**src/rtl/fitness_eval_ctrl_pkg.sv**
```systemverilog
// rtl/fitness_eval_ctrl_pkg.sv - shared state type, config address map and default widths
package fitness_eval_ctrl_pkg;

  typedef enum logic [2:0] {
    ST_IDLE,
    ST_LOAD,
    ST_EVAL,
    ST_DRAIN,
    ST_DONE
  } fec_state_e;

  // Config memory: self energies first, then the interaction matrix row-major
  localparam logic [3:0] SE_BASE  = 4'd0;
  localparam logic [3:0] IE_BASE  = 4'd3;
  localparam logic [3:0] CFG_LAST = 4'd11;

  localparam int DEF_NUM_PARTICLE_TYPE = 3;
  localparam int DEF_DATA_WIDTH        = 4;
  localparam int DEF_INDIVIDUAL_LENGTH = 22;
  localparam int DEF_SELF_FIT_LENGTH   = 10;
  localparam int DEF_POP_SIZE          = 50;
  localparam int DEF_IDX_WIDTH         = 8;

endpackage

```
**src/rtl/fec_best_tracker.sv**
```systemverilog
// rtl/fec_best_tracker.sv - running minimum of evaluator energies; earliest result wins ties
module fec_best_tracker #(
  parameter int SELF_FIT_LENGTH = 10,
  parameter int IDX_WIDTH       = 8
) (
  input  logic                       clk_i,
  input  logic                       rst_n,
  input  logic                       clear_i,
  input  logic                       valid_i,
  input  logic [SELF_FIT_LENGTH-1:0] energy_i,
  input  logic [IDX_WIDTH-1:0]       idx_i,
  output logic [SELF_FIT_LENGTH-1:0] best_energy_o,
  output logic [IDX_WIDTH-1:0]       best_idx_o
);

  always_ff @(posedge clk_i or negedge rst_n) begin
    if (!rst_n) begin
      best_energy_o <= '1;
      best_idx_o    <= '0;
    end else if (clear_i) begin
      best_energy_o <= '1;
      best_idx_o    <= '0;
    end else if (valid_i && (energy_i < best_energy_o)) begin
      best_energy_o <= energy_i;
      best_idx_o    <= idx_i;
    end
  end

endmodule

```
**src/rtl/fitness_eval_ctrl.sv**
```systemverilog
// rtl/fitness_eval_ctrl.sv - sequences config load, population issue and fitness writeback
// Optional best-fitness tracking is built when FEC_BEST_TRACK_EN is defined.
module fitness_eval_ctrl
  import fitness_eval_ctrl_pkg::*;
#(
  parameter int NUM_PARTICLE_TYPE = DEF_NUM_PARTICLE_TYPE,
  parameter int DATA_WIDTH        = DEF_DATA_WIDTH,
  parameter int INDIVIDUAL_LENGTH = DEF_INDIVIDUAL_LENGTH,
  parameter int SELF_FIT_LENGTH   = DEF_SELF_FIT_LENGTH,
  parameter int POP_SIZE          = DEF_POP_SIZE,
  parameter int IDX_WIDTH         = DEF_IDX_WIDTH
) (
  input  logic                         clk_i,
  input  logic                         rst_n,
  input  logic                         start_i,
  input  logic                         pause_i,
  output logic                         busy_o,
  output logic                         done_o,
  output logic                         cfg_rd_o,
  output logic [3:0]                   cfg_addr_o,
  input  logic [DATA_WIDTH-1:0]        cfg_data_i,
  output logic                         pop_rd_o,
  output logic [IDX_WIDTH-1:0]         pop_addr_o,
  input  logic [INDIVIDUAL_LENGTH-1:0] pop_data_i,
  output logic                         ev_wr_se_o,
  output logic                         ev_wr_ie_o,
  output logic                         ev_in_valid_o,
  output logic [DATA_WIDTH-1:0]        ev_self_energy_o,
  output logic [DATA_WIDTH-1:0]        ev_interact_energy_o,
  output logic [INDIVIDUAL_LENGTH-1:0] ev_individual_o,
  output logic [IDX_WIDTH-1:0]         ev_idx_o,
  input  logic                         ev_out_valid_i,
  input  logic [SELF_FIT_LENGTH-1:0]   ev_energy_i,
  input  logic [IDX_WIDTH-1:0]         ev_idx_i,
  output logic                         fit_we_o,
  output logic [IDX_WIDTH-1:0]         fit_addr_o,
  output logic [SELF_FIT_LENGTH-1:0]   fit_data_o,
  output logic [SELF_FIT_LENGTH-1:0]   best_energy_o,
  output logic [IDX_WIDTH-1:0]         best_idx_o
);

  localparam logic [3:0] LOAD_LAST =
    4'(int'(IE_BASE) + NUM_PARTICLE_TYPE * NUM_PARTICLE_TYPE - 1);
  localparam logic [IDX_WIDTH-1:0] LAST_IDX = IDX_WIDTH'(POP_SIZE - 1);
  localparam logic [IDX_WIDTH-1:0] POP_CNT  = IDX_WIDTH'(POP_SIZE);

  fec_state_e           state;
  logic [IDX_WIDTH-1:0] issue_idx;
  logic [IDX_WIDTH-1:0] result_cnt;
  logic                 start_accept;
  logic                 result_accept;

  assign start_accept  = (state == ST_IDLE) && start_i;
  assign result_accept = (state != ST_IDLE) && ev_out_valid_i;

  always_ff @(posedge clk_i or negedge rst_n) begin
    if (!rst_n) begin
      state      <= ST_IDLE;
      busy_o     <= 1'b0;
      done_o     <= 1'b0;
      cfg_rd_o   <= 1'b0;
      cfg_addr_o <= '0;
      pop_rd_o   <= 1'b0;
      pop_addr_o <= '0;
      issue_idx  <= '0;
    end else begin
      done_o <= 1'b0;
      case (state)
        ST_IDLE: begin
          if (start_i) begin
            state      <= ST_LOAD;
            busy_o     <= 1'b1;
            cfg_rd_o   <= 1'b1;
            cfg_addr_o <= SE_BASE;
            pop_addr_o <= '0;
            issue_idx  <= '0;
          end
        end
        ST_LOAD: begin
          if (cfg_addr_o == LOAD_LAST) begin
            cfg_rd_o <= 1'b0;
            state    <= ST_EVAL;
          end else begin
            cfg_addr_o <= cfg_addr_o + 4'd1;
          end
        end
        ST_EVAL: begin
          // A paused cycle issues nothing and leaves the presented address in place
          if (!pause_i) begin
            pop_rd_o   <= 1'b1;
            pop_addr_o <= issue_idx;
            issue_idx  <= issue_idx + 1'b1;
            if (issue_idx == LAST_IDX) state <= ST_DRAIN;
          end else begin
            pop_rd_o <= 1'b0;
          end
        end
        ST_DRAIN: begin
          pop_rd_o <= 1'b0;
          if (result_cnt == POP_CNT) begin
            state  <= ST_DONE;
            done_o <= 1'b1;
          end
        end
        ST_DONE: begin
          state  <= ST_IDLE;
          busy_o <= 1'b0;
        end
        default: state <= ST_IDLE;
      endcase
    end
  end

  always_ff @(posedge clk_i or negedge rst_n) begin
    if (!rst_n) begin
      result_cnt <= '0;
    end else if (start_accept) begin
      result_cnt <= '0;
    end else if (result_accept) begin
      result_cnt <= result_cnt + 1'b1;
    end
  end

  // Read data arrives the cycle after the request, so strobes trail the reads by one
  always_ff @(posedge clk_i or negedge rst_n) begin
    if (!rst_n) begin
      ev_wr_se_o    <= 1'b0;
      ev_wr_ie_o    <= 1'b0;
      ev_in_valid_o <= 1'b0;
      ev_idx_o      <= '0;
      fit_we_o      <= 1'b0;
      fit_addr_o    <= '0;
      fit_data_o    <= '0;
    end else begin
      ev_wr_se_o    <= cfg_rd_o && (cfg_addr_o < IE_BASE);
      ev_wr_ie_o    <= cfg_rd_o && (cfg_addr_o >= IE_BASE);
      ev_in_valid_o <= pop_rd_o;
      ev_idx_o      <= pop_addr_o;
      fit_we_o      <= result_accept;
      if (result_accept) begin
        fit_addr_o <= ev_idx_i;
        fit_data_o <= ev_energy_i;
      end
    end
  end

  assign ev_self_energy_o     = ev_wr_se_o ? cfg_data_i : '0;
  assign ev_interact_energy_o = ev_wr_ie_o ? cfg_data_i : '0;
  assign ev_individual_o      = ev_in_valid_o ? pop_data_i : '0;

`ifdef FEC_BEST_TRACK_EN
  fec_best_tracker #(
    .SELF_FIT_LENGTH(SELF_FIT_LENGTH),
    .IDX_WIDTH      (IDX_WIDTH)
  ) u_best_tracker (
    .clk_i        (clk_i),
    .rst_n        (rst_n),
    .clear_i      (start_accept),
    .valid_i      (result_accept),
    .energy_i     (ev_energy_i),
    .idx_i        (ev_idx_i),
    .best_energy_o(best_energy_o),
    .best_idx_o   (best_idx_o)
  );
`else
  assign best_energy_o = '0;
  assign best_idx_o    = '0;
`endif

endmodule

```
**config.mk**
```make
export PLATFORM = ihp-sg13g2
export DESIGN_NAME = fitness_eval_ctrl
export DESIGN_NICKNAME = d
export VERILOG_FILES = /design/src/rtl/fitness_eval_ctrl_pkg.sv /design/src/rtl/fec_best_tracker.sv /design/src/rtl/fitness_eval_ctrl.sv
export SDC_FILE = /design/constraint.sdc
export NUM_CORES = 1
export LEC_CHECK = 0
export BUFFER_PORTS_ARGS = -buffer_cell sg13g2_buf_4
export CAP_MARGIN = 20
export CORE_MARGIN = 24
export CORE_UTILIZATION = 48
export CTS_CLUSTER_SIZE = 4
export DETAILED_ROUTE_END_ITERATION = 6
export PLACE_DENSITY = 0.81
export SYNTH_ARGS = -nofsm -noshare
export SYNTH_HDL_FRONTEND = slang
export SYNTH_SLANG_ARGS = --single-unit
```
**constraint.sdc**
```tcl
create_clock -name clk_i -period 1.16 [get_ports clk_i]
set_input_delay 0 -clock clk_i [delete_from_list [all_inputs] [get_ports clk_i]]
set_output_delay 0 -clock clk_i [all_outputs]
set_load 0.01 [all_outputs]
```
# [Word-level counts from Yosys, hierarchy flattened]
# Index checks and enable logic that the tools add are counted.
[totals] register_bits=65 input_bits=49 out_inout_bits=94 elab_cells=77
[classes] addsub=3 magnitude_cmp=2 eq_ne=13 n_mux=27 reduce_logical=16
[op_table] cell="8-bit two-way mux" n=5
[op_table] cell="8-bit one-hot mux with 2 select lines" n=2
[op_table] cell="22-bit two-way mux" n=1
[op_table] cell="8-bit by 1-bit adder with 8-bit output, second input constant" n=2
[op_table] cell="8-bit by 6-bit equality test with 1-bit output, second input constant" n=2
[op_table] cell="4-bit two-way mux" n=4
[op_table] cell="3-bit two-way mux" n=5
[op_table] cell="2-bit inequality test, second input constant" n=6
[op_table] cell="3-bit one-hot mux with 4 select lines" n=1
[op_table] cell="2-bit nonzero test" n=5
[op_table] cell="3-bit AND reduction" n=3
[op_table] cell="4-bit one-hot mux with 2 select lines" n=1
[op_table] cell="3-bit by 2-bit equality test with 1-bit output, second input constant" n=2
[op_table] cell="1-bit one-hot mux with 2 select lines" n=3
[op_table] cell="1-bit two-way mux" n=5
[op_table] cell="5-bit AND reduction" n=1
[op_table] cell="4-bit by 1-bit adder with 4-bit output, second input constant" n=1
[op_table] cell="4-bit equality test, second input constant" n=1
[op_table] cell="4-bit by 2-bit greater-or-equal comparator with 1-bit output, second input constant" n=1
[op_table] cell="1-bit logical AND" n=4
[op_table] cell="4-bit by 2-bit < comparator with 1-bit output, second input constant" n=1
[op_table] cell="3-bit by 1-bit equality test with 1-bit output, second input constant" n=1
[op_table] cell="3-bit equality test, second input constant" n=1
[op_table] cell="3-bit logical NOT" n=1
[op_table] cell="other kinds (2)" n=2

# [Logic depth before layout (Yosys ltp)]
# Gate-level depths: netlist (run 1).
[depth] word_depth=4 mapped_depth=7 ltp_nobuf=5

# [Least setup slack after synthesis (run 1)]
# OpenSTA, ideal clock, no wires.
[synth_timing] path_kind="register -> register" startpoint="register state[0]" endpoint="register issue_idx[7]" setup_ns=0.119 arrival_ns=0.866 required_ns=1.041 path_slack_ns=0.175 path_stages_with_launch=8 n_path_buf=2 period_less_slack_ns=0.985 cell_sequence="dfrbpq_1 -> buf_16 -> nor2_2 -> and4_1 -> buf_4 -> nand4_1 -> xnor2_1 -> nor2_2"
[synth_via] elab_chain_cells=3 word_cells_on_any_way=7 classes_between="eq/ne: 3; mux: 1; reduce/logical: 3"
[synth_lines] element="start: declaration" line="fitness_eval_ctrl.sv:47" source="fec_state_e state;"
[synth_lines] element="start signal: assignment" line="fitness_eval_ctrl.sv:58" source="state <= ST_IDLE;"
[synth_lines] element="start signal: assignment" line="fitness_eval_ctrl.sv:71" source="state <= ST_LOAD;"
[synth_lines] element="start signal: assignment" line="fitness_eval_ctrl.sv:82" source="state <= ST_EVAL;"
[synth_lines] element="3-bit by 2-bit equality test with 1-bit output or 3-bit logical NOT (tied branches)" line="fitness_eval_ctrl.sv:68" source="case (state)"
[synth_lines] element="2-bit inequality test (no line) or 2-bit nonzero test (tied branches)"
[synth_lines] element="3-bit AND reduction (no line)"
[synth_lines] element="end signal: assignment" line="fitness_eval_ctrl.sv:92" source="issue_idx <= issue_idx + 1'b1;"
[synth_lines] element="end: declaration" line="fitness_eval_ctrl.sv:48" source="logic [IDX_WIDTH-1:0] issue_idx;"
# Parallel ways exist; a longest one is shown, timed or not.
# A chain may end at the register's enable or synchronous reset.

# [Final worst setup path (run 1)]
[layout_timing] startpoint="register state[2]" endpoint="register result_cnt[7]"
[layout_via] elab_chain_cells=3 word_cells_on_any_way=6 classes_between="mux: 1; reduce/logical: 5"
[layout_lines] element="3-bit logical NOT or 3-bit nonzero test (tied branches)" line="fitness_eval_ctrl.sv:53, fitness_eval_ctrl.sv:54"
[layout_lines] element="1-bit logical AND, on equally long branches" line="fitness_eval_ctrl.sv:53, fitness_eval_ctrl.sv:54"
[layout_lines] element="8-bit two-way mux or 2-bit nonzero test (tied branches)"
[layout_lines] element="end signal: assignment" line="fitness_eval_ctrl.sv:120" source="result_cnt <= result_cnt + 1'b1;"
[layout_lines] element="end: declaration" line="fitness_eval_ctrl.sv:49" source="logic [IDX_WIDTH-1:0] result_cnt;"
# Parallel ways exist; a longest one is shown, timed or not.

==> results of run 1 <==
-- layout make-up --
cell class	count	area [um^2]
Clock buffer	17	392
Clock inverter	15	81.6
Fill cell	447	2750
Inverter	12	65.3
Multi-Input combinational cell	164	1760
Sequential cell	65	3190
Tie cell	18	131
Timing Repair Buffer	173	2370
-- flip-flops by register name (all words and copies together) (netlist names), 3 cells and up --
signal,count
fit_data_o,10
cfg_addr_o,4
issue_idx,8
ev_idx_o,8
result_cnt,8
state,3
pop_addr_o,8
fit_addr_o,8
-- per-stage QoR --
step,instance area [um^2],hold WS [ns]
5_1_grt,7980,0.203
2_1_floorplan,5430,0.0707
6_report,7980,0.195
3_5_place_dp,7130,0.195
3_3_place_gp,7120,0.193
4_1_cts,7960,0.199
-- per-layer routing --
metal | up-vias | part of all wire | track usage | wire length (um)
Metal5 | - | 0 | 0 | 0
Metal4 | 0 | 0.020 | 0.000579 | 265
Metal3 | 55 | 0.44 | 0.118 | 5870
Metal2 | 1149 | 0.55 | 0.204 | 7350
Metal1 | 1281 | - | - | -
-- synth_stat cells --
| library cell | number | area share |
|---|---|---|
| or2_1 | 2 | 0.0034 |
| and2_1 | 38 | 0.065 |
| mux2_1 | 19 | 0.065 |
| nor3_1 | 5 | 0.0085 |
| and4_1 | 1 | 0.0027 |
| nand3_1 | 9 | 0.015 |
| inv_1 | 12 | 0.012 |
| nand4_1 | 4 | 0.0082 |
| a21oi_1 | 3 | 0.0051 |
| buf_16 | 1 | 0.0085 |
| nor3_2 | 2 | 0.0062 |
| xor2_1 | 7 | 0.019 |
| nand2b_1 | 1 | 0.0017 |
| nor2b_1 | 2 | 0.0034 |
| tielo | 1 | 0.0014 |
| buf_4 | 4 | 0.011 |
| nand2_2 | 1 | 0.0021 |
| dfrbpq_1 | 65 | 0.60 |
| a22oi_1 | 9 | 0.018 |
| nor4_1 | 1 | 0.0021 |
| nand3b_1 | 2 | 0.0048 |
| o21ai_1 | 8 | 0.014 |
| xnor2_1 | 6 | 0.016 |
| nor2_2 | 4 | 0.0082 |
| a21o_1 | 3 | 0.0072 |
| nand2_1 | 14 | 0.019 |
| buf_1 | 21 | 0.029 |
| nor4_2 | 1 | 0.0041 |
| nor2_1 | 22 | 0.030 |
| buf_8 | 2 | 0.0089 |
-- cell usage in the layout (no fill, tap or decap), drive strengths merged --
cell type,synthesis,routed
or2,2,2
inv,12,27
a21o,3,3
and2,38,38
buf,28,168
nand4,4,4
dlygate4sd3,0,22
dfrbpq,65,65
a21oi,3,3
mux2,19,19
nor3,7,7
nand2b,1,1
nand3,9,9
tielo,1,18
xnor2,6,6
xor2,7,7
nor4,2,2
o21ai,8,8
nor2b,2,2
nor2,26,26
nand2,15,15
and4,1,1
nand3b,2,2
a22oi,9,9
-- what timing repair did --
| item | CTS | global route |
|---|---|---|
| hold buffers | 22 | 0 |
| resized for setup | 0 | 3 |
| setup endpoints to repair | 0 | 15 |
| setup buffers | 0 | 1 |
| endpoints found under the hold margin | 26 | 0 |
-- how the worst max path moves through the flow --
stage	from	endpoint	slack, ns	cells past startpoint
after floorplan	state[0]	issue_idx[7]	0.17	7
after global placement	state[2]	fit_data_o[7]	0.12	4
after detailed placement	state[1]	pop_addr_o[7]	0.07	6
after CTS	state[1]	pop_addr_o[7]	0.06	6
after global routing	state[2]	result_cnt[7]	0.01	6
final	state[2]	result_cnt[7]	0.09	6
-- report_power, final --
part	switching (uW)	total (uW)	internal (uW)
Combinational	1010	2290	1270
Clock	686	1760	1080
Sequential	331	4180	3850
-- kinds of logic (layout without fill, tap and decap cells) --
family,after synthesis,count (layout)
AND/OR/NAND/NOR,109,109
flip-flops,65,65
buffers and inverters,40,217
AO/OA/AOI/OAI,23,23
multiplexers,19,19
XOR/XNOR,13,13
other,1,18
-- worst max-delay path, cell delays in order (launching register included) --
cell and delay [ns]:
dfrbpq_1 0.26, nor3_2 0.10, buf_2 0.10, nor4_2 0.22, nand3_1 0.15, nand3_1 0.07
o21ai_1 0.05
==> flow_summary.yaml, run 1 <==
floorplanning:
  ios: 143
  die_width_um: 153
  dieArea_um2: 23500
  core.rowCount: 27
  coreArea_um2: 10700
  start_util: 0.495
  tap_cells: 0
  die_h_um: 153
detailed_routing:
  drt_iter0_drc: 143
  routed_wl_mm: 13.5
  drt-wirelength-per-cell_um: 29.1
  drt_first_pass_iters: 4
  route.detailed.drc: 0
  ant_nets: 0
  vias: 2485
  vias_per_cell: 5.36
synth:
  syn_inst: 270
  synthXorXnorAreaFrac: 0.0355
  synth_comb_area_leader: "simple AND/OR/NAND/NOR gates"
  synthSimpleGateAreaFrac: 0.185
  synth-compound-area-share: 0.0444
  avgSynthCellArea_um2: 19.7
  synth.mux.area_fraction: 0.0649
  ys_warn_count: 1
  yosysUniqueCellTypes: 30
  ys_seq_elements: 65
  syn_area_um2: 5310
  ys_seq_area_frac: 0.600
clock_network:
  clk_latency_ns: 0.33
  cts_inserted_buffers: 17
  cts_buffer_depth: 2
  clkSinkCount: 65
  cts_tree: "built"
  cts-root-buf: "buf_4"
  h-tree-depth: 4
  clk_transition_reported_paths_ns: 0.03
min_path:
  min_path_type: "in -> out"
  whs_path_depth: 3
  hold_start: "pop_data_i[20]"
  holdPathEnd: "ev_individual_o[20]"
global_routing:
  grt_pass1_vias: 2530
  grt_max_degree: 17
  antenna_found_initial: 0
  grt_usage: 0.0779
  grt_overflow: 0
  grt_pass1_wl_mm: 19.9
placed_design:
  hpwl_mm: 10.2
  io_buffers: 124
  gp_congestion: 0.626
  pre_cts_ws_ns: 0.0711
  dpl.cell_count: 409
sta:
  fmax_mhz: 935
  slew_headroom: 0.876
  fin_skew_ns: 0.00495
  finalCritPeriodShare: 0.922
  setup_slack_ns: 0.0909
  tightest_slew_ns: 0.310
  drv_fanout: 1
  finalSetupTns_ns: 0
  final-hold-violation-count: 0
  rsz0062_at_grt: "false"
  drv_slew: 0
  finalSetupViolCount: 0
  period_minus_slack_ns: 1.07
setup_path:
  rr_worst_depth: 6
  cp_max_fo: 7
  cp.arrival_ns: 1.28
  startpoint_type: "flip-flop"
  critPathKind: "reg -> reg"
  cp.required_ns: 1.37
  r2r-end: "result_cnt[7]"
  cp-end-kind: "flip-flop"
  crit-reg2reg-launch: "state[2]"
  regToRegSetupSlack_ns: 0.09
job:
  max-cap-violations: 0
power_and_ir_drop:
  p_leak_uw: 0.250
  power_density_nw_per_um2: 1030
  total_power_uw: 8230
  irDropWorstVdd_mv: 16.9
finish:
  fin_cells: 464
  drive_above_1_share: 0.338
  diodes: 0
  final_util: 0.744
  finalNetCount: 500
  syn_to_final_growth_pct: 50.3
outcome:
  outcome: "complete, but fails checks"
  violations: "max-fanout violations"
(Power assumes the default switching activity.)
==> run 2, diff against run 1 <==
--- a/config.mk
+++ b/config.mk
@@ -8,10 +8,11 @@
 export BUFFER_PORTS_ARGS = -buffer_cell sg13g2_buf_4
 export CAP_MARGIN = 20
 export CORE_MARGIN = 24
-export CORE_UTILIZATION = 48
+export CORE_UTILIZATION = 44
 export CTS_CLUSTER_SIZE = 4
 export DETAILED_ROUTE_END_ITERATION = 6
-export PLACE_DENSITY = 0.81
+export MAX_ROUTING_LAYER = Metal4
+export PLACE_DENSITY = 0.78
 export SYNTH_ARGS = -nofsm -noshare
 export SYNTH_HDL_FRONTEND = slang
 export SYNTH_SLANG_ARGS = --single-unit
==> constraint.sdc (replaced) <==
create_clock -name clk_i -period 0.9 [get_ports clk_i]
set_input_delay 0 -clock clk_i [delete_from_list [all_inputs] [get_ports clk_i]]
set_output_delay 0 -clock clk_i [all_outputs]
set_load 0.01 [all_outputs]
==> flow_summary.yaml, run 2 (synthesis gave the netlist of run 1 again) <==
outcome:
  outcome: "complete, but fails checks"
  violations: "max-fanout violations, negative setup slack"
setup_path:
  cp.required_ns: 1.11
  path_cells: "nor3_2 > buf_8 > nor4_2 > buf_2 > nand2_2 > xor2_1 > nor2_1"
  crit-reg2reg-launch: "state[0]"
  cp_max_fo: 6
  path_buf_inv: 2
  regToRegSetupSlack_ns: -0.09
  cp-end-kind: "flip-flop"
  critPathKind: "reg -> reg"
  r2r-end: "result_cnt[5]"
  path_delay_family: "simple AND/OR/NAND/NOR gates"
  cp.arrival_ns: 1.20
  slowest_stage: "dfrbpq_2"
  startpoint_type: "flip-flop"
  rr_worst_depth: 7
  cp_slowest_stage_delay_ns: 0.22
global_routing:
  grt_max_degree: 17
  antenna_found_initial: 0
  grt_pass1_wl_mm: 19.8
  grt_overflow: 0
  grt_usage: 0.102
  grt_pass1_vias: 2733
clock_network:
  clk_latency_ns: 0.33
  clk_transition_reported_paths_ns: 0.03
  cts_tree: "built"
  h-tree-depth: 4
  clkSinkCount: 65
  cts_buffer_depth: 2
  cts-root-buf: "buf_4"
  cts_inserted_buffers: 17
placed_design:
  hpwl_mm: 10.6
  placed_cell_area_um2: 7370
  io_buffers: 124
  gp_congestion: 0.755
sta:
  fmax_mhz: 1010
  finalCritPeriodShare: 1.10
  tightest_slew_ns: 0.234
  fin_skew_ns: 0.00518
  final-hold-violation-count: 0
  finalSetupTns_ns: -1.07
  period_minus_slack_ns: 0.990
  slew_headroom: 0.907
  rsz0062_at_grt: "true"
  finalSetupViolCount: 38
  drv_slew: 0
  setup_slack_ns: -0.0897
  drv_fanout: 1
finish:
  drive_above_1_share: 0.403
  largest_reg_flops: 10
  top_register: "fit_data_o"
  layout_common_cells: "buf_4, dfrbpq_1, buf_1"
  syn_to_final_growth_pct: 61.1
  design_area_um2: 8550
  final_common_cell: "buf_4"
  finalNetCount: 540
  diodes: 0
  fillers: 433
floorplanning:
  die_width_um: 158
  core.rowCount: 28
  start_util: 0.458
  ios: 143
  die_h_um: 158
  tap_cells: 0
  coreArea_um2: 11600
  dieArea_um2: 24900
min_path:
  whs_path_depth: 3
  min_path_type: "in -> out"
  holdPathEnd: "ev_individual_o[20]"
  hold_start: "pop_data_i[20]"
power_and_ir_drop:
  power_density_nw_per_um2: 1310
  p_leak_uw: 0.286
  irDropWorstVdd_mv: 16.1
detailed_routing:
  drt-wirelength-per-cell_um: 28.5
  ant_nets: 0
  vias_per_cell: 5.23
  route.detailed.drc: 0
  drt_iter0_drc: 133
  routed_wl_mm: 14.3
  drt_first_pass_iters: 4
  vias: 2638
job:
  max-cap-violations: 0
==> run 2: cell types whose count changed in the layout (fill, tap and decap cells not counted), moves of 2 or more <==
cell,change
dfrbpq_2,+8
buf_4,+2
buf_8,+8
nand2_1,-6
nand2_2,+6
nor2_2,+6
and2_1,-2
nor2_1,-6
buf_2,+9
dfrbpq_1,-8
and2_2,+2
buf_1,+20
==> run 2: per-layer routing <==
metal	global-route usage	wire, um	vias up
Metal1	-	-	1370
Metal4	0.00316	730	0
Metal2	0.187	7290	1153
Metal5	-	0	-
Metal3	0.113	6320	115
==> run 2: worst max path at each step <==
stage                  start            end  cells past startpoint
floorplan           state[0]   issue_idx[7]                      7
global placement    state[1]   issue_idx[7]                      6
detailed placement  state[1]  result_cnt[7]                      5
CTS                 state[2]  result_cnt[5]                      7
global route        state[1]   issue_idx[7]                      6
finish              state[0]  result_cnt[5]                      7
==> run 2: repair_timing <==
| item | 4_1_cts | 5_1_grt |
|---|---|---|
| resized for setup | 20 | 26 |
| endpoints found under the setup margin | 62 | 68 |
| pin swaps | 14 | 19 |
| hold endpoints to repair | 28 | 0 |
| setup buffers | 13 | 7 |
| hold buffers | 22 | 0 |
==> run 2: final cells by class <==
class	count	area, um^2	area share
Inverter	12	65.3	0.00764
Multi-Input combinational cell	164	1830	0.214
Tie cell	18	131	0.0153
Clock buffer	17	392	0.0458
Sequential cell	65	3200	0.374
Clock inverter	15	81.6	0.00954
Timing Repair Buffer	213	2860	0.334
==> run 2: stage by stage <==
stage	hold WS (ns)	utilization	setup slack (ns)	cells	power [uW]
floorplan	0.0707	-	-0.0434	287	6750
global placement	0.193	0.636	-0.0604	433	8310
detailed placement	0.193	0.636	-0.0831	433	8420
CTS	0.195	0.722	-0.0284	498	10900
global route	0.203	0.739	-0.153	504	11800
finish	0.196	0.739	-0.0897	504	11200
==> run 2: power breakdown <==
group          switching [uW]  internal (uW)
registers                 387           4980
logic                    1550           2080
clock network             842           1390
==> run 2: worst reg2reg max path, delay by kind of cell, from the launching register on <==
kind                      cells  stage delay [ns]
xor gates and xnor gates      1             0.10
DFF                           1             0.22
and+or+nand+nor               4             0.32
buffers and inverters         2             0.23
==> run 3, diff against run 2 <==
--- a/config.mk
+++ b/config.mk
@@ -5,14 +5,13 @@
 export SDC_FILE = /design/constraint.sdc
 export NUM_CORES = 1
 export LEC_CHECK = 0
-export BUFFER_PORTS_ARGS = -buffer_cell sg13g2_buf_4
 export CAP_MARGIN = 20
-export CORE_MARGIN = 24
-export CORE_UTILIZATION = 44
+export CORE_UTILIZATION = 50
 export CTS_CLUSTER_SIZE = 4
 export DETAILED_ROUTE_END_ITERATION = 6
+export DONT_BUFFER_PORTS = 1
 export MAX_ROUTING_LAYER = Metal4
-export PLACE_DENSITY = 0.78
+export PLACE_DENSITY = 0.71
 export SYNTH_ARGS = -nofsm -noshare
 export SYNTH_HDL_FRONTEND = slang
 export SYNTH_SLANG_ARGS = --single-unit
==> flow_summary.yaml, run 3 (synthesis gave the netlist of run 1 again) <==
finish:
  layout_common_cells: "dfrbpq_1, buf_1, and2_1"
  diodes: 0
  drive_above_1_share: 0.190
  final_common_cell: "dfrbpq_1"
  design_area_um2: 6690
  syn_to_final_growth_pct: 25.9
  top_register: "fit_data_o"
  largest_reg_flops: 10
  finalNetCount: 405
  fillers: 452
clock_network:
  clk_transition_reported_paths_ns: 0.03
  cts_buffer_depth: 2
  cts_tree: "built"
  cts_inserted_buffers: 17
  clkSinkCount: 65
  clk_latency_ns: 0.33
  cts-root-buf: "buf_4"
  h-tree-depth: 4
power_and_ir_drop:
  p_sw_frac: 0.238
  clockPowerShare: 0.223
  net-switching-power_uw: 2370
  p_int_uw: 7590
  irDropWorstVdd_mv: 11.2
  power_density_nw_per_um2: 1490
  combPwrFrac: 0.226
  p_leak_uw: 0.270
  p_seq_frac: 0.551
  total_power_uw: 9960
global_routing:
  grt_overflow: 0
  antenna_found_initial: 0
  grt_pass1_vias: 2096
  grt_pass1_wl_mm: 16.1
  grt_max_degree: 66
  grt_usage: 0.107
outcome:
  outcome: "complete, but fails checks"
  violations: "negative hold slack, max-fanout violations, negative setup slack"
sta:
  tightest_slew_ns: 0.185
  fmax_mhz: 980
  drv_fanout: 1
  drv_slew: 0
  setup_slack_ns: -0.121
  period_minus_slack_ns: 1.02
  finalSetupViolCount: 34
  worst_hold_slack_ns: -0.226
  fin_skew_ns: 0.00425
  finalCritPeriodShare: 1.13
  final-hold-violation-count: 65
  rsz0062_at_grt: "true"
  finalSetupTns_ns: -1.83
  slew_headroom: 0.926
setup_path:
  path_cells: "buf_1 > nor3_2 > buf_8 > nor4_2 > buf_2 > nand2_2 > xor2_1 > nor2_1"
  r2r-end: "result_cnt[5]"
  critPathKind: "reg -> reg"
  cp-end-kind: "flip-flop"
  crit-reg2reg-launch: "state[1]"
  cp_slowest_stage_delay_ns: 0.21
  rr_worst_depth: 8
  cp.arrival_ns: 1.23
  regToRegSetupSlack_ns: -0.12
  slowest_stage: "dfrbpq_2"
  cp_max_fo: 6
  startpoint_type: "flip-flop"
  cp.required_ns: 1.11
floorplanning:
  start_util: 0.526
  die_width_um: 138
  coreArea_um2: 10100
  tap_cells: 0
  dieArea_um2: 19100
  die_h_um: 138
  core.rowCount: 26
  ios: 143
detailed_routing:
  drt_first_pass_iters: 4
  routed_wl_mm: 10.9
  drt_iter0_drc: 124
  vias_per_cell: 5.67
  drt-wirelength-per-cell_um: 29.6
  ant_nets: 0
  route.detailed.drc: 0
  vias: 2093
placed_design:
  io_buffers: 0
  placed_cell_area_um2: 5530
  pre_cts_ws_ns: -0.0914
  hpwl_mm: 7.77
  gp_congestion: 0.816
min_path:
  min_path_type: "in -> async"
job:
  max-cap-violations: 0
## run 3: power by group through the flow
stage	logic, uW	clock network [uW]	registers (uW)
after floorplan	1350	0	5400
after CTS	2080	2260	5480
after detailed placement	1800	0	5500
after global routing	2480	2390	5560
after global placement	1750	0	5480
final	2250	2220	5480
## run 3: cell type report
cell class	instances	area (um^2)	area share
Clock buffer	17	392	0.0586
Clock inverter	15	81.6	0.0122
Inverter	12	65.3	0.00977
Multi-Input combinational cell	164	1820	0.272
Sequential cell	65	3200	0.478
Tie cell	18	131	0.0195
Timing Repair Buffer	78	996	0.149
## run 3: worst max path at each step
stage	slack, ns	cells after the start	from	end
floorplan	-0.04	7	state[0]	issue_idx[7]
global placement	-0.04	5	state[2]	fit_data_o[9]
detailed placement	-0.09	5	state[1]	result_cnt[7]
CTS	-0.04	7	state[1]	pop_addr_o[5]
global route	-0.19	8	state[1]	result_cnt[5]
finish	-0.12	8	state[1]	result_cnt[5]
## run 3: through the flow
stage	std cells	utilization
after floorplan	287	-
after global placement	302	0.548
after detailed placement	302	0.548
after CTS	362	0.645
after global routing	369	0.662
final	369	0.662
## run 3: timing repair
item / in CTS / in global routing
pin swaps: 12 / 21
gates resized for setup: 17 / 26
endpoints found under the hold margin: 113 / 74
setup buffers: 8 / 11
hold buffers: 20 / 1
endpoints found under the setup margin: 43 / 69
## run 3: routing by layer
metal | vias to the layer above | GRT usage | routed length, um
Metal3 | 35 | 0.112 | 4720
Metal5 | - | - | 0
Metal2 | 960 | 0.204 | 5910
Metal4 | 0 | 0.00292 | 281
Metal1 | 1098 | - | -
## run 3: worst max-delay path, delay by kind of cell, from the launching register on
family	cells	cell delay (ns)
DFF	1	0.21
buffers and inverters	3	0.33
xor gates and xnor gates	1	0.10
and+or+nand+nor	4	0.26
